==> src/rtl/fp_special_result_pack_if.sv <==
// ---------------------------------------------------------------------------
// fp_special_result_pack_if
//   Bundles the input beat (raw FMA result plus special-case overrides) and the
//   output beat (final IEEE-754 word plus exception flags) of
//   fp_special_result_pack.
//
//   Handshake: a beat moves on a side exactly on a rising clock edge where
//   valid and ready are both high. The producer holds valid and its payload
//   steady until that edge. The consumer may change ready at any time.
//
//   Modports:
//     master : upstream/downstream environment (drives inputs, sees outputs)
//     slave  : fp_special_result_pack itself
//
//   Parameter:
//     WIDTH : FP word width
// ---------------------------------------------------------------------------
interface fp_special_result_pack_if #(
  parameter int WIDTH = 32
);
  // input side
  logic             inValid;
  logic             inReady;
  logic [WIDTH-1:0] rawResult;
  logic             setResultNaN;
  logic             setResultPInf;
  logic             setResultNInf;
  // output side
  logic             outValid;
  logic             outReady;
  logic [WIDTH-1:0] result;
  logic             flagInvalid;
  logic             flagOverflow;

  modport master (
    output inValid, rawResult, setResultNaN, setResultPInf, setResultNInf,
    output outReady,
    input  inReady, outValid, result, flagInvalid, flagOverflow
  );

  modport slave (
    input  inValid, rawResult, setResultNaN, setResultPInf, setResultNInf,
    input  outReady,
    output inReady, outValid, result, flagInvalid, flagOverflow
  );
endinterface

==> src/rtl/fp_special_result_pack.sv <==
// ---------------------------------------------------------------------------
// fp_special_result_pack
//   Final result packing at the FMA output, after rounding. It resolves
//   operand special cases (NaN, +Inf, -Inf, Inf-Inf) and exponent overflow
//   into the IEEE-754 result word. It raises invalid/overflow flags and hands
//   each beat on through a 2-entry output buffer.
//
//   Ports:
//     clk            : clock, rising edge
//     rst            : synchronous active-high reset
//     bus (slave)    : in/out handshake, raw result, override flags, result,
//                      and the per-beat flags (see fp_special_result_pack_if)
//     flagClear      : zeroes sticky flags (sticky build only)
//     stickyInvalid  : accumulated invalid flag of popped beats
//     stickyOverflow : accumulated overflow flag of popped beats
//     state_dbg      : buffer FSM state (0 EMPTY, 1 ONE, 2 TWO)
//
//   Build option:
//     FP_STICKY_FLAGS_EN : when defined, sticky flag registers are present.
//                          When undefined, both sticky outputs are tied to 0
//                          and flagClear is ignored.
// ---------------------------------------------------------------------------
module fp_special_result_pack #(
  parameter int WIDTH     = 32,
  parameter int EXP_WIDTH = 8,
  parameter int SIG_WIDTH = 23
) (
  input  logic                  clk,
  input  logic                  rst,
  fp_special_result_pack_if.slave bus,
  input  logic                  flagClear,
  output logic                  stickyInvalid,
  output logic                  stickyOverflow,
  output logic [1:0]            state_dbg
);

  localparam logic [WIDTH-1:0] QNAN =
    {1'b0, {EXP_WIDTH{1'b1}}, 1'b1, {(SIG_WIDTH-1){1'b0}}};
  localparam logic [WIDTH-1:0] PINF =
    {1'b0, {EXP_WIDTH{1'b1}}, {SIG_WIDTH{1'b0}}};
  localparam logic [WIDTH-1:0] NINF =
    {1'b1, {EXP_WIDTH{1'b1}}, {SIG_WIDTH{1'b0}}};

  typedef struct packed {
    logic [WIDTH-1:0] res;
    logic             inv;
    logic             ovf;
  } entry_t;

  typedef enum logic [1:0] {
    EMPTY = 2'd0,
    ONE   = 2'd1,
    TWO   = 2'd2
  } state_t;

  state_t state_q, state_d;
  logic   in_ready_q;
  entry_t head_q, head_d;
  entry_t tail_q, tail_d;
  entry_t new_entry;

  logic                 raw_sign;
  logic [EXP_WIDTH-1:0] raw_exp;
  logic                 push;
  logic                 pop;
  logic                 out_valid;

  assign raw_sign = bus.rawResult[WIDTH-1];
  assign raw_exp  = bus.rawResult[WIDTH-2 -: EXP_WIDTH];

  // Result selection. Priority order matters: an operand NaN beats any Inf
  // combination, and +Inf together with -Inf is the invalid Inf-Inf case.
  always_comb begin
    new_entry = '{res: bus.rawResult, inv: 1'b0, ovf: 1'b0};
    if (bus.setResultNaN) begin
      new_entry.res = QNAN;
    end else if (bus.setResultPInf && bus.setResultNInf) begin
      new_entry.res = QNAN;
      new_entry.inv = 1'b1;
    end else if (bus.setResultPInf) begin
      new_entry.res = PINF;
    end else if (bus.setResultNInf) begin
      new_entry.res = NINF;
    end else if (&raw_exp) begin
      // Rounding pushed the exponent to all-ones: force a clean Inf.
      new_entry.res = {raw_sign, {EXP_WIDTH{1'b1}}, {SIG_WIDTH{1'b0}}};
      new_entry.ovf = 1'b1;
    end
  end

  assign out_valid = (state_q != EMPTY);
  assign push      = bus.inValid & in_ready_q;
  assign pop       = out_valid & bus.outReady;

  // Buffer FSM: head_q is always the entry presented downstream.
  always_comb begin
    state_d = state_q;
    head_d  = head_q;
    tail_d  = tail_q;
    unique case (state_q)
      EMPTY: begin
        if (push) begin
          head_d  = new_entry;
          state_d = ONE;
        end
      end
      ONE: begin
        if (push && pop) begin
          head_d = new_entry;
        end else if (push) begin
          tail_d  = new_entry;
          state_d = TWO;
        end else if (pop) begin
          state_d = EMPTY;
        end
      end
      TWO: begin
        // inReady is low here, so only a pop can happen.
        if (pop) begin
          head_d  = tail_q;
          state_d = ONE;
        end
      end
      default: state_d = EMPTY;
    endcase
  end

  // inReady comes straight from a flop so that outReady never reaches
  // the upstream ready combinationally.
  always_ff @(posedge clk) begin
    if (rst) begin
      state_q    <= EMPTY;
      in_ready_q <= 1'b1;
      head_q     <= '0;
      tail_q     <= '0;
    end else begin
      state_q    <= state_d;
      in_ready_q <= (state_d != TWO);
      head_q     <= head_d;
      tail_q     <= tail_d;
    end
  end

  assign bus.inReady      = in_ready_q;
  assign bus.outValid     = out_valid;
  assign bus.result       = head_q.res;
  assign bus.flagInvalid  = head_q.inv;
  assign bus.flagOverflow = head_q.ovf;
  assign state_dbg        = state_q;

`ifdef FP_STICKY_FLAGS_EN
  logic sticky_inv_q;
  logic sticky_ovf_q;

  // A clear takes priority over a pop that would set a flag in the same cycle.
  always_ff @(posedge clk) begin
    if (rst || flagClear) begin
      sticky_inv_q <= 1'b0;
      sticky_ovf_q <= 1'b0;
    end else if (pop) begin
      sticky_inv_q <= sticky_inv_q | head_q.inv;
      sticky_ovf_q <= sticky_ovf_q | head_q.ovf;
    end
  end

  assign stickyInvalid  = sticky_inv_q;
  assign stickyOverflow = sticky_ovf_q;
`else
  logic unused_flag_clear;
  assign unused_flag_clear = flagClear;
  assign stickyInvalid     = 1'b0;
  assign stickyOverflow    = 1'b0;
`endif

endmodule
==> src/flat_wrapper.sv <==
// flat-port wrapper written by rule: the top's interface ports become plain ports
module fp_special_result_pack_flat 
#(
  parameter int WIDTH     = 32,
  parameter int EXP_WIDTH = 8,
  parameter int SIG_WIDTH = 23
)
  (clk, rst, flagClear, stickyInvalid, stickyOverflow, state_dbg, bus_inValid, bus_rawResult, bus_setResultNaN, bus_setResultPInf, bus_setResultNInf, bus_outReady, bus_inReady, bus_outValid, bus_result, bus_flagInvalid, bus_flagOverflow);
  fp_special_result_pack_if #(.WIDTH(WIDTH)) bus_i ();
  input  logic clk;
  input  logic rst;
  input  logic flagClear;
  output logic stickyInvalid;
  output logic stickyOverflow;
  output logic [1:0] state_dbg;
  input wire logic [$bits(bus_i.inValid)-1:0] bus_inValid;
  input wire logic [$bits(bus_i.rawResult)-1:0] bus_rawResult;
  input wire logic [$bits(bus_i.setResultNaN)-1:0] bus_setResultNaN;
  input wire logic [$bits(bus_i.setResultPInf)-1:0] bus_setResultPInf;
  input wire logic [$bits(bus_i.setResultNInf)-1:0] bus_setResultNInf;
  input wire logic [$bits(bus_i.outReady)-1:0] bus_outReady;
  output wire logic [$bits(bus_i.inReady)-1:0] bus_inReady;
  output wire logic [$bits(bus_i.outValid)-1:0] bus_outValid;
  output wire logic [$bits(bus_i.result)-1:0] bus_result;
  output wire logic [$bits(bus_i.flagInvalid)-1:0] bus_flagInvalid;
  output wire logic [$bits(bus_i.flagOverflow)-1:0] bus_flagOverflow;
  assign bus_i.inValid = bus_inValid;
  assign bus_i.rawResult = bus_rawResult;
  assign bus_i.setResultNaN = bus_setResultNaN;
  assign bus_i.setResultPInf = bus_setResultPInf;
  assign bus_i.setResultNInf = bus_setResultNInf;
  assign bus_i.outReady = bus_outReady;
  assign bus_inReady = bus_i.inReady;
  assign bus_outValid = bus_i.outValid;
  assign bus_result = bus_i.result;
  assign bus_flagInvalid = bus_i.flagInvalid;
  assign bus_flagOverflow = bus_i.flagOverflow;
  fp_special_result_pack #(.WIDTH(WIDTH), .EXP_WIDTH(EXP_WIDTH), .SIG_WIDTH(SIG_WIDTH)) u_core (.clk(clk), .rst(rst), .bus(bus_i), .flagClear(flagClear), .stickyInvalid(stickyInvalid), .stickyOverflow(stickyOverflow), .state_dbg(state_dbg));
endmodule
==> config.mk <==
export PLATFORM = asap7
export DESIGN_NAME = fp_special_result_pack_flat
export DESIGN_NICKNAME = d
export VERILOG_FILES = /design/src/rtl/fp_special_result_pack_if.sv /design/src/rtl/fp_special_result_pack.sv /design/src/flat_wrapper.sv
export SDC_FILE = /design/constraint.sdc
export NUM_CORES = 1
export LEC_CHECK = 0
export BUFFER_PORTS_ARGS = -buffer_cell BUFx4_ASAP7_75t_R
export CAP_MARGIN = 20
export CORE_MARGIN = 1
export CORE_UTILIZATION = 56
export CORNER = TC
export CTS_CLUSTER_DIAMETER = 40
export CTS_CLUSTER_SIZE = 12
export DETAILED_ROUTE_END_ITERATION = 8
export GPL_TIMING_DRIVEN = 0
export HOLD_SLACK_MARGIN = 8.0
export PLACE_DENSITY_LB_ADDON = 0.05
export SYNTH_ARGS = -nofsm -noshare
export SYNTH_HDL_FRONTEND = slang
export SYNTH_SLANG_ARGS = --single-unit
==> constraint.sdc <==
# times in ps, capacitances in fF
create_clock -name clk -period 265 [get_ports clk]
set_input_delay 0 -clock clk [delete_from_list [all_inputs] [get_ports clk]]
set_output_delay 0 -clock clk [all_outputs]
set_load 3 [all_outputs]
# Word-level counts from Yosys, hierarchy flattened
# Index checks and enable logic that the tools add are counted.
# word_totals
out_inout_bits,40
ff_bits,71
input_bits,40
word_cells,46
# op_classes
n_reduce_logical,8
bitwise,3
mux,21
n_eq_ne,6
# op_table
cell,count
$mux W32,4
$mux W34,3
$pmux W34 S3,1
$mux W31,1
$mux W2,6
$reduce_and A8 Y1,1
$ne A2 B1 Y1 const B,3
$pmux W2 S3,1
$mux W1,5
$reduce_and A4 Y1,1
$reduce_and A3 Y1,1
$reduce_bool A3 Y1,1
$and A1 B1 Y1,2
$eq A2 B1 Y1 const B,1
$eq A2 B2 Y1 const B,1
$logic_and A1 B1 Y1,2
$logic_not A2 Y1,1
$ne A2 B2 Y1 const B,1
$reduce_bool A2 Y1,1
$not A1 Y1,1

# Depth between registers and ports, before layout
# Gate-level depths: netlist (run 1).
# depth
word_depth,8
mapped_depth,6
depth_no_buf,4

# Least setup slack after synthesis (run 1)
# OpenSTA, ideal clock, no wires.
# synth_timing
path_kind,register -> register
startpoint,register u_core.state_q[1] (netlist: u_core.state_dbg[1])
endpoint,register u_core.head_q (netlist bit u_core.bus.result[23])
t_arrival_ps,223.9
setup_ps,20.5
synth_period_minus_slack_ps,244.4
path_stages_with_launch,6
slack_ps,20.6
path_buffers,1
t_required_ps,244.5
path_cell_list,DFFHQNx1 > INVx3 > AND3x1 > BUFx2 > OA21x2 > AO32x1
# synth_via
elab_chain_cells,5
elab_cells_between_ends,12
cone_classes,eq/ne (5); mux (1); bitwise (1); reduce/logical (5)
# synth_rtl
item,line_no,rtl
"start, declared",fp_special_result_pack.sv:56,"state_t state_q, state_d;"
"start signal, assigned",fp_special_result_pack.sv:137,state_q <= state_d;
$reduce_bool A2 Y1,fp_special_result_pack.sv:91,assign out_valid = (state_q != EMPTY);
$and A1 B1 Y1,fp_special_result_pack.sv:93,assign pop = out_valid & bus.outReady;
$logic_and A1 B1 Y1,fp_special_result_pack.sv:108,if (push && pop) begin
$ne A2 B1 Y1 (no line),-,
$reduce_and A4 Y1 (no line),-,
"end signal, assigned",fp_special_result_pack.sv:134,head_q <= '0;
"end signal, assigned",fp_special_result_pack.sv:139,head_q <= head_d;
"end, declared",fp_special_result_pack.sv:58,"entry_t head_q, head_d;"
# Parallel ways exist; a longest one is shown, timed or not.
# A chain may end at the register's enable or synchronous reset.

# Worst setup path in the final report (run 1)
# layout_timing
startpoint,register u_core.state_q[1] (netlist: u_core.state_dbg[1])
endpoint,register u_core.head_q (netlist bit u_core.bus.result[3])
# The elaborated chain is that of the path after synthesis.

==> qor.txt, run 1 <==
outcome -> finished clean
crit path from -> u_core.state_dbg[1]$_SDFF_PP0_
Worst Path Required -> 323 ps
final non-filler cell total -> 666
nets@finish -> 632
placed instance count -> 544
Seq. cell area -> 20.72 um^2
final worst-path cycle share -> 97.41%
drt via density -> 6.815
Slew Limit Fails -> 0
Area Growth Syn to Fin -> 36.08%
relative slew slack -> 73.43%
#FFs+latches synth -> 71
Post-DP HPWL -> 821.7 um
Mapped Area -> 52.78 um^2
cell with the most instances after synthesis -> DFFHQNx1
gp weighted congestion -> 0.5546
ys async rst share -> 0%
R2R Path Start -> u_core.state_dbg[1]$_SDFF_PP0_
Synth Flop Type -> DFFHQNx1
CTS Buffer Depth -> 2
synth top area cells -> DFFHQNx1 39%, AOI221x1 9.3%, OA22x2 6.4%
die footprint -> 137.1 um^2
IO Port Bufs -> 75
DRC errors left -> 0
worst reg2reg path depth -> 6
most frequent CP cell -> AOI221x1
crit path time final -> 258.1 ps
initial core utilization -> 57.78%
reg-to-reg slack, setup -> 7 ps
CTS H-Tree Depth -> 3
syn avg cell area -> 0.1326 um^2
Critical-path top delay cell -> DFFHQNx2
maxcap violations -> 0
first-pass GRT wire length -> 1987 um
RSZ-0062 raised after global routing -> false
total core area -> 91.34 um^2
Synthesis Warnings -> 1
worst hold path type -> input port to flop
crit path capture -> u_core.bus.result[3]$_SDFFE_PP0P_
cell taking the most area after synthesis -> DFFHQNx1
final hold slack -> 9.579 ps
CTS Buf Count -> 9
Die Wd -> 11.71 um
Post-Layout Inst Area -> 71.82 um^2
Synth top area share -> 39.23%
pwr dens -> 9881 mW/mm^2
largest net degree at the start of global routing -> 12
share of cells above drive strength 1 -> 52.68%
Cells after Synth -> 398
via count -> 4,539
clk sinks -> 71
Antenna Nets Post-Route -> 0
Routed WL -> 1266 um
CTS tree -> done
Initial DRC Count -> 133
Synth top cells by count -> 71 x DFFHQNx1, 53 x INVx1, 30 x NOR2x1, 30 x OR3x1, 27 x OA21x2
CP Launch Type -> flop
GRT Residual Overflow -> 0
Worst Path Max Fanout -> 10
row cnt -> 35
Slew @ Worst Pin -> 85.02 ps
hold path cells -> 6
drt pass-1 iters -> 5
R2R Path End -> u_core.bus.result[3]$_SDFFE_PP0P_
Yosys cell types -> 32
fmax -> 3874 MHz
WP data arrival -> 316 ps
Filler cells -> 455
final setup fails -> 0
vias in the first global route -> 4,275
post-synthesis sequential area ratio -> 39.23%
WP depth -> 6
drt wl/cell -> 1.901 um
Final Hold Fails -> 0
DIE HEIGHT -> 11.71 um
critical path's top delay family -> buffers and inverters
Pleak -> 66.59 nW
WP buf/inv -> 3
maximum VDD drop -> 3.864 mV
Crit Path Class -> flop to flop
Clk Latency, worst-skew pair -> 64 ps
antenna diode count -> 0
clk root buf -> BUFx2
io pins -> 80
skew final -> 5.866 ps
CP cell instances -> INVx3 -> AOI221x1 -> BUFx6f -> NAND2x1 -> BUFx2 -> AOI221x1
crit-path max cell delay -> 79 ps
Area after DPL -> 62.52 um^2
Worst-path clk slew -> 37 ps
area occupied by multi-input gates -> 26.58 um^2
Global Route Usage Sum -> 11.15%
CP endpoint kind -> flop
[logic make-up (layout without fill, tap and decap cells)]
family / Yosys count / after routing / share of synthesized area, %
AND/OR/NAND/NOR: 126 / 126 / 21.27
AO/OA/AOI/OAI: 109 / 109 / 29.06
buffers and inverters: 91 / 288 / 10.36
flip-flops: 71 / 71 / 39.23
other: 1 / 2 / 0.08287
[per-stage QoR]
| stage | power, mW | setup WS (ps) | setup TNS [ps] | utilization (%) |
|---|---|---|---|---|
| after detailed placement | 0.5060 | -2.553 | -14.34 | 68.44 |
| after global placement | 0.5050 | -2.342 | -13.68 | 68.44 |
| final | 0.7097 | 6.865 | 0 | 78.63 |
| after global routing | 0.7250 | 3.067 | 0 | 78.63 |
| after floorplan | 0.4507 | 20.62 | 0 | - |
| after CTS | 0.7046 | 5.079 | 0 | 77.85 |
[power by group]
| part | total [mW] | internal [mW] | switching (mW) |
|---|---|---|---|
| clock | 0.193 | 0.0790 | 0.114 |
| sequential | 0.347 | 0.336 | 0.0107 |
| combinational | 0.169 | 0.0889 | 0.0805 |
[state kept, by name, summed over array words and instances (netlist names)]
register,flops
u_core.bus.inReady,1
u_core.bus.result,32
u_core.bus.flagInvalid,1
u_core.tail_q,34
u_core.bus.flagOverflow,1
u_core.state_dbg,2
[cell type report]
cell class	instances	share of cell area, %
clock buffer	13	1.746
buffer	36	4.283
timing repair buffer	182	21.54
tie	2	0.1218
multi-input combinational	235	37.01
tap	70	2.842
inverter	55	3.410
sequential	71	28.85
clock inverter	2	0.2030
[how the worst min path moves through the flow]
stage                                    endpoint               from
6_report       u_core.bus.result[22]$_SDFFE_PP0P_  bus_rawResult[22]
5_1_grt             u_core.tail_q[8]$_SDFFE_PP0P_   bus_rawResult[6]
4_1_cts            u_core.tail_q[16]$_SDFFE_PP0P_  bus_rawResult[14]
3_5_place_dp       u_core.state_dbg[1]$_SDFF_PP0_       bus_outReady
3_3_place_gp       u_core.state_dbg[1]$_SDFF_PP0_       bus_outReady
2_1_floorplan      u_core.state_dbg[1]$_SDFF_PP0_       bus_outReady
[routing by layer]
layer	wire (um)	track usage, %
M4	123	2.792
M3	605	22.38
M5	51	3.743
M7	0	0
M2	486	25.35
M6	0	0
[worst min-delay path: stages]
cell and delay (ps):
BUFx4 22, INVx1 8, OR3x1 15, BUFx2 17
OA211x2 25, OAI21x1 8
[placed cells by master, fill, tap and decap left out, types with 2 or more instances in the layout]
cell type / Yosys / layout
OA211x2: 17 / 17
BUFx6f: 3 / 3
NAND2x1: 26 / 26
NOR2x1: 30 / 30
AND2x2: 3 / 3
INVx1: 53 / 53
AO32x1: 7 / 7
AOI21x1: 2 / 2
AND3x1: 26 / 25
BUFx2: 25 / 137
TIELOx1: 1 / 2
OR3x1: 30 / 30
OA21x2: 27 / 27
OAI21x1: 2 / 2
BUFx10: 0 / 2
BUFx4f: 2 / 3
AO21x1: 3 / 3
BUFx4: 0 / 75
AOI221x1: 24 / 24
OA22x2: 23 / 23
DFFHQNx1: 71 / 70
OR2x2: 4 / 4
AOI211x1: 2 / 2
BUFx3: 6 / 11
INVx3: 1 / 3
OR4x1: 2 / 2
[what timing repair did]
item | CTS | global route
resized for setup | 2 | 4
setup buffers | 1 | 0
endpoints found under the hold margin | 66 | 9
hold buffers | 97 | 9
setup endpoints to repair | 7 | 31
Note: power is estimated with default switching activity, not from simulation.
==> inputs of run 2 (changes only) <==
Settings changed: ABC_AREA set to 1, CORE_MARGIN 1 to 1.2, CORE_UTILIZATION 56 to 57.
==> run 2 against run 1 <==
Maximum frequency is 2.3% higher. Wire length up 1.1%. Largest cell class unchanged. Critical path type unchanged. Clock skew down 0.60 ps. Critical endpoint is now u_core.bus.result[2]$_SDFFE_PP0P_. Power up 9.9%. Utilization is 1.0 points lower. Via count grew 5.2%. Die area is 19% higher. Sequential cell count unchanged. Largest power group unchanged. Combinational power grew 47%.
==> qor.txt, run 2 <==
Routed WL -> 1280 um (+1.1%)
CP endpoint kind -> flop
CTS Buffer Depth -> 2 (unchanged)
Final Hold Fails -> 0 (unchanged)
Global Route Usage Sum -> 9.898% (-1.3 points)
WP data arrival -> 302 ps (-15 ps)
Clk Latency, worst-skew pair -> 64 ps (about the same)
outcome -> finished clean
gp weighted congestion -> 0.5455 (-1.6%)
Synthesis Warnings -> 1 (unchanged)
Yosys cell types -> 21 (-34%)
RSZ-0062 raised after global routing -> false
cell taking the most area after synthesis -> DFFHQNx1
ys async rst share -> 0% (unchanged)
final worst-path cycle share -> 95.23% (-2.2 points)
clk root buf -> BUFx2
relative slew slack -> 62.38% (-11 points)
final hold slack -> 15.02 ps (+5.440 ps)
vias in the first global route -> 4,699 (+9.9%)
drt via density -> 6.164 (-9.6%)
wl on M2 -> 492 um (+1.2%)
initial core utilization -> 59.76% (+2.0 points)
CTS Buf Count -> 9 (unchanged)
Synth Flop Type -> DFFHQNx1
CP cell instances -> BUFx3 -> AOI21x1 -> AOI21x1 -> BUFx3 -> BUFx3 -> AND2x2 -> AOI21x1
Initial DRC Count -> 68 (-49%)
antenna diode count -> 0 (unchanged)
Worst Path Required -> 314 ps (-9 ps)
most frequent cells in the layout -> 127 x BUFx2, 83 x INVx1, 79 x AOI21x1
Area Growth Syn to Fin -> 29.91%
sequential share of power -> 45.6% (-3.3 points)
IO Port Bufs -> 76 (+1.3%)
most common cell after layout, fill and taps aside -> BUFx2
Clock Power Share -> 22.5% (-4.7 points)
clk sinks -> 71 (unchanged)
Worst Path Max Fanout -> 10 (unchanged)
routed length on M3 -> 625 um (+3.3%)
Slew @ Worst Pin -> 120.4 ps (+35.35 ps)
most flop-heavy register -> u_core.tail_q
nets@finish -> 738 (+17%)
synth top area cells -> DFFHQNx1 34%, AOI21x1 15%, OAI21x1 11%
Comb pwr share -> 31.9% (+8.0 points)
maxcap violations -> 0 (unchanged)
die footprint -> 163.7 um^2 (+19%)
Cells after Synth -> 516 (+30%)
CP Launch Type -> flop
DIE HEIGHT -> 12.79 um (+9.3%)
skew final -> 5.264 ps (-0.6015 ps)
Pleak -> 71.67 nW (+7.6%)
M4 WL -> 107 um (-13%)
#FFs+latches synth -> 71 (unchanged)
CTS tree -> done
via count -> 4,777 (+5.2%)
Crit Path Class -> flop to flop
largest net degree at the start of global routing -> 11 (-1)
worst hold path type -> input port to flop
pwr dens -> 9750 mW/mm^2 (-1.3%)
share of cells above drive strength 1 -> 37.95% (-15 points)
Slew Limit Fails -> 0 (unchanged)
Post-DP HPWL -> 928.3 um (+13%)
max reg flops -> 34 (unchanged)
cell-internal power -> 0.5327 mW (+5.6%)
CTS H-Tree Depth -> 3 (unchanged)
Antenna Nets Post-Route -> 0 (unchanged)
sw power -> 0.2471 mW (+20%)
Synth top cells by count -> 83 x INVx1, 79 x AOI21x1, 71 x DFFHQNx1, 68 x NAND2x1, 60 x OAI21x1
maximum VDD drop -> 4.114 mV (+6.5%)
GRT Residual Overflow -> 0 (unchanged)
drt pass-1 iters -> 4 (-1)
Post-Layout Inst Area -> 79.99 um^2 (+11%)
row cnt -> 37 (+5.7%)
Critical-path top delay cell -> DFFHQNx1
crit-path max cell delay -> 66 ps (-13 ps)
DRC errors left -> 0 (unchanged)
Area after DPL -> 71.53 um^2 (+14%)
total core area -> 103.0 um^2 (+13%)
Pwr Total -> 0.7798 mW (+9.9%)
crit path time final -> 252.4 ps (-5.778 ps)
switching share of total power -> 31.68% (+2.8 points)
Worst-path clk slew -> 34 ps (-3 ps)
fmax -> 3963 MHz (+2.3%)
cell with the most instances after synthesis -> INVx1
Die Wd -> 12.79 um (+9.3%)
final setup fails -> 0 (unchanged)
syn avg cell area -> 0.1193 um^2 (-10%)
io pins -> 80 (unchanged)
Mapped Area -> 61.57 um^2 (+17%)
drt wl/cell -> 1.652 um (-13%)
post-synthesis sequential area ratio -> 33.63% (-5.6 points)
Synth top area share -> 33.63% (-5.6 points)
first-pass GRT wire length -> 2128 um (+7.1%)
[run 2: layer usage]
metal,vias up,part of all wire (%),track usage (%)
M5,0,4.2,3.635
M1,1995,-,-
M2,2498,38,21.61
M3,230,49,20.45
M6,0,0,0
M7,-,0,0
M4,54,8.4,2.418
[run 2: cell type report]
| type | instances | area [um^2] |
|---|---|---|
| Buffer | 37 | 3.076 |
| Clock buffer | 14 | 1.239 |
| Fill cell | 544 | 23.05 |
| Sequential cell | 71 | 20.70 |
| Multi-Input combinational cell | 320 | 34.12 |
| Timing Repair Buffer | 170 | 14.71 |
| Inverter | 87 | 3.893 |
| Tap cell | 74 | 2.158 |
| Tie cell | 2 | 0.08748 |
[run 2: power by group through the flow]
stage                     clock network, mW  registers [mW]  logic [mW]
after detailed placement                  0           0.370       0.221
final                                 0.175           0.356       0.249
after global placement                    0           0.370       0.219
after CTS                             0.177           0.356       0.249
after floorplan                           0           0.369       0.158
after global routing                  0.186           0.357       0.261
[run 2: what timing repair did]
| action | in CTS | in global routing |
|---|---|---|
| endpoints found under the hold margin | 69 | 0 |
| cloned | 1 | 0 |
| setup buffers | 3 | 0 |
| gates resized for setup | 10 | 3 |
| pin swaps | 2 | 0 |
| hold buffers | 90 | 0 |
| setup endpoints to repair | 37 | 34 |
[run 2: worst max-delay path: cells and delay by family (launching register included)]
| kind | cells | cell delay (ps) |
|---|---|---|
| AND/OR/NAND/NOR | 1 | 25 |
| flip-flops | 1 | 66 |
| AO/OA/AOI/OAI | 3 | 54 |
| buffers and inverters | 3 | 91 |
[run 2: cells by family after synthesis]
group                  Yosys count  share of synthesized area [%]
AO/OA/AOI/OAI                  153                          28.65
buffers and inverters          124                          10.89
flip-flops                      71                          33.63
other                            1                        0.07104
AND/OR/NAND/NOR                167                          26.76
[run 2: metrics by stage]
step | cells | worst slack [ps] | utilization [%] | setup TNS [ps]
finish | 775 | 12.64 | 77.63 | 0
global route | 775 | 2.321 | 77.63 | 0
CTS | 775 | 5.265 | 77.59 | 0
detailed placement | 667 | -10.00 | 69.42 | -217.4
global placement | 667 | -7.545 | 69.42 | -171.5
floorplan | 517 | 8.655 | - | 0
[run 2: path summary, 6_finish.rpt]
kind	from	to	slack (ps)	depth (start not counted)
worst min-delay path	bus_rawResult[18]	u_core.tail_q[20]$_SDFFE_PP0P_	15	6
worst max register to register	u_core.state_dbg[0]$_SDFF_PP0_	u_core.bus.result[2]$_SDFFE_PP0P_	13	7
worst min register to register	u_core.bus.result[9]$_SDFFE_PP0P_	u_core.bus.result[9]$_SDFFE_PP0P_	66	3
worst max-delay path	u_core.state_dbg[0]$_SDFF_PP0_	u_core.bus.result[2]$_SDFFE_PP0P_	13	7
==> inputs of run 3 (changes only) <==
Settings changed: REMOVE_ABC_BUFFERS set to 1.
==> run 3 against run 2 <==
Global-route usage rose by 0.46 points. Critical path depth rose by 2. The run now ends with setup timing unresolved. Wire length rose by 8.4%. Clock power rose by 2%. Critical endpoint is now u_core.bus.flagInvalid$_SDFFE_PP0P_. Sequential share of layout area fell by 0.93 points. Cell count did not move. Maximum frequency fell by 5.4%. Combinational power rose by 12%. Worst setup slack got worse by 14 ps. Utilization rose by 3.0 points. Via count rose by 3.8%. Design area rose by 3.9%.
==> qor.txt, run 3 (same netlist as run 2, synthesis figures left out) <==
Worst Path Max Fanout -> 8 (-2)
DIE HEIGHT -> 12.79 um (unchanged)
gp weighted congestion -> 0.5314 (-2.6%)
GRT Residual Overflow -> 0 (unchanged)
Antenna Nets Post-Route -> 0 (unchanged)
drt via density -> 6.399 (+3.8%)
crit path time final -> 266.7 ps (+14.38 ps)
Worst-path clk slew -> 37 ps (+2 ps)
DRC errors left -> 0 (unchanged)
RSZ-0062 raised after global routing -> true
total core area -> 103.0 um^2 (unchanged)
via count -> 4,959 (+3.8%)
maximum VDD drop -> 4.463 mV (+8.5%)
placed instance count -> 640 (-4.0%)
CTS tree -> done
Sum Neg Setup Slack -> -7.894 ps (-7.894 ps)
Global Route Usage Sum -> 10.36% (+0.46 points)
fmax -> 3749 MHz (-5.4%)
max reg flops -> 34 (unchanged)
drt pass-1 iters -> 4 (unchanged)
worst hold path type -> input port to flop
CP endpoint kind -> flop
Initial DRC Count -> 57 (-16%)
io pins -> 80 (unchanged)
switching share of total power -> 31.81% (+0.12 points)
Worst Path Required -> 315 ps (about the same)
Slew Limit Fails -> 0 (unchanged)
Final Hold Fails -> 0 (unchanged)
most common cell after layout, fill and taps aside -> BUFx2
setup ws final -> -1.742 ps (-14.38 ps)
pwr dens -> 9802 mW/mm^2 (+0.54%)
CTS Buffer Depth -> 2 (unchanged)
CTS Buf Count -> 9 (unchanged)
maxcap violations -> 0 (unchanged)
Pleak -> 78.93 nW (+10%)
share of cells above drive strength 1 -> 38.94% (+1.0 points)
antenna diode count -> 0 (unchanged)
Routed WL -> 1388 um (+8.4%)
Area Growth Syn to Fin -> 34.93%
final non-filler cell total -> 775 (unchanged)
drt wl/cell -> 1.791 um (+8.4%)
most flop-heavy register -> u_core.tail_q
Post-DP HPWL -> 787.6 um (-15%)
Clk Latency, worst-skew pair -> 65 ps (+2 ps)
relative slew slack -> 8.349% (-54 points)
first-pass GRT wire length -> 2216 um (+4.1%)
Crit Path Class -> flop to flop
Die Wd -> 12.79 um (unchanged)
CP Launch Type -> flop
clk sinks -> 71 (unchanged)
initial core utilization -> 59.76% (unchanged)
WP data arrival -> 317 ps (+15 ps)
clk root buf -> BUFx2
CTS H-Tree Depth -> 3 (unchanged)
final setup fails -> 7 (+7)
Comb pwr share -> 34.3% (+2.4 points)
sw power -> 0.2590 mW (+4.8%)
Clock Power Share -> 22.0% (-0.5 points)
die footprint -> 163.7 um^2 (unchanged)
IO Port Bufs -> 76 (unchanged)
row cnt -> 37 (unchanged)
most frequent cells in the layout -> 97 x BUFx2, 81 x INVx1, 79 x AOI21x1
failing checks -> setup timing
largest net degree at the start of global routing -> 47 (+36)
final worst-path cycle share -> 100.7% (+5.4 points)
skew final -> 6.157 ps (+0.8927 ps)
vias in the first global route -> 4,775 (+1.6%)
cell-internal power -> 0.5552 mW (+4.2%)
sequential share of power -> 43.8% (-1.8 points)
outcome -> complete, but fails checks
nets@finish -> 737 (-0.14%)
Slew @ Worst Pin -> 293.3 ps (+172.9 ps)
## run 3: changes by cell type in the layout (fill, tap and decap cells not counted), moves of 2 or more
| cell | delta |
|---|---|
| BUFx2 | -30 |
| DFFHQNx1 | -2 |
| DFFHQNx2 | +2 |
| BUFx6f | +2 |
| NOR2x2 | +2 |
| BUFx12f | +7 |
| BUFx10 | +4 |
| BUFx3 | +13 |
| INVx1 | -2 |
## run 3: final cells by class
type / count / area [um^2]
Tie cell: 2 / 0.08748
Tap cell: 74 / 2.158
Fill cell: 495 / 19.96
Sequential cell: 71 / 20.73
Clock buffer: 15 / 1.268
Timing Repair Buffer: 204 / 20.21
Inverter: 87 / 4.024
Timing Repair inverter: 1 / 0.08748
Multi-Input combinational cell: 321 / 34.51
## run 3: repair_timing
action,in CTS,in global routing
setup buffers,17,16
pin swaps,2,5
endpoints found under the setup margin,63,31
gates resized for setup,25,9
gates cloned,3,1
hold buffers,80,4
hold endpoints to repair,69,4
## run 3: path summary, 6_finish.rpt
kind                                       from                                  end  slack (ps)  cells after the start
min reg2reg  u_core.bus.result[11]$_SDFFE_PP0P_   u_core.bus.result[11]$_SDFFE_PP0P_          66                      3
max              u_core.state_dbg[1]$_SDFF_PP0_  u_core.bus.flagInvalid$_SDFFE_PP0P_          -2                      9
max reg2reg      u_core.state_dbg[1]$_SDFF_PP0_  u_core.bus.flagInvalid$_SDFFE_PP0P_          -2                      9
min                           bus_rawResult[19]       u_core.tail_q[21]$_SDFFE_PP0P_          12                      6
## run 3: through the flow
| step | util [%] | cell area, um^2 | power [mW] | setup slack [ps] | hold WS (ps) |
|---|---|---|---|---|---|
| finish | 80.63 | 83.08 | 0.8143 | -1.742 | 12.29 |
| global route | 80.63 | 83.08 | 0.8383 | -9.697 | 8.244 |
| CTS | 78.34 | 80.71 | 0.7973 | -4.973 | 9.662 |
| detailed placement | 68.74 | 70.83 | 0.5928 | -317.1 | 43.96 |
| global placement | 66.68 | 68.70 | 0.5977 | -516.5 | 42.49 |
| floorplan | - | 58.79 | 0.5298 | -389.0 | -5.291 |
## run 3: metal layers
layer  vias up  track usage, %  wire [um]
M2        2646           22.78        506
M3         254           21.25        705
M7           -               0          0
M1        1994               -          -
M5           0           3.585         55
M6           0               0          0
M4          65           2.781        120
## run 3: power by group through the flow
| stage | registers, mW | clock network [mW] | logic, mW |
|---|---|---|---|
| after floorplan | 0.371 | 0 | 0.159 |
| after global routing | 0.357 | 0.191 | 0.291 |
| final | 0.356 | 0.179 | 0.279 |
| after global placement | 0.372 | 0 | 0.226 |
| after CTS | 0.356 | 0.179 | 0.261 |
| after detailed placement | 0.372 | 0 | 0.221 |
## run 3: worst max-delay path, stage by stage (launching register included)
cell	delay, ps
DFFHQNx2	73
BUFx3	27
NOR2x2	20
INVx8	10
AOI21x1	20
BUFx10	30
BUFx12f	18
BUFx12f	19
OAI21x1	11
AOI21x1	17
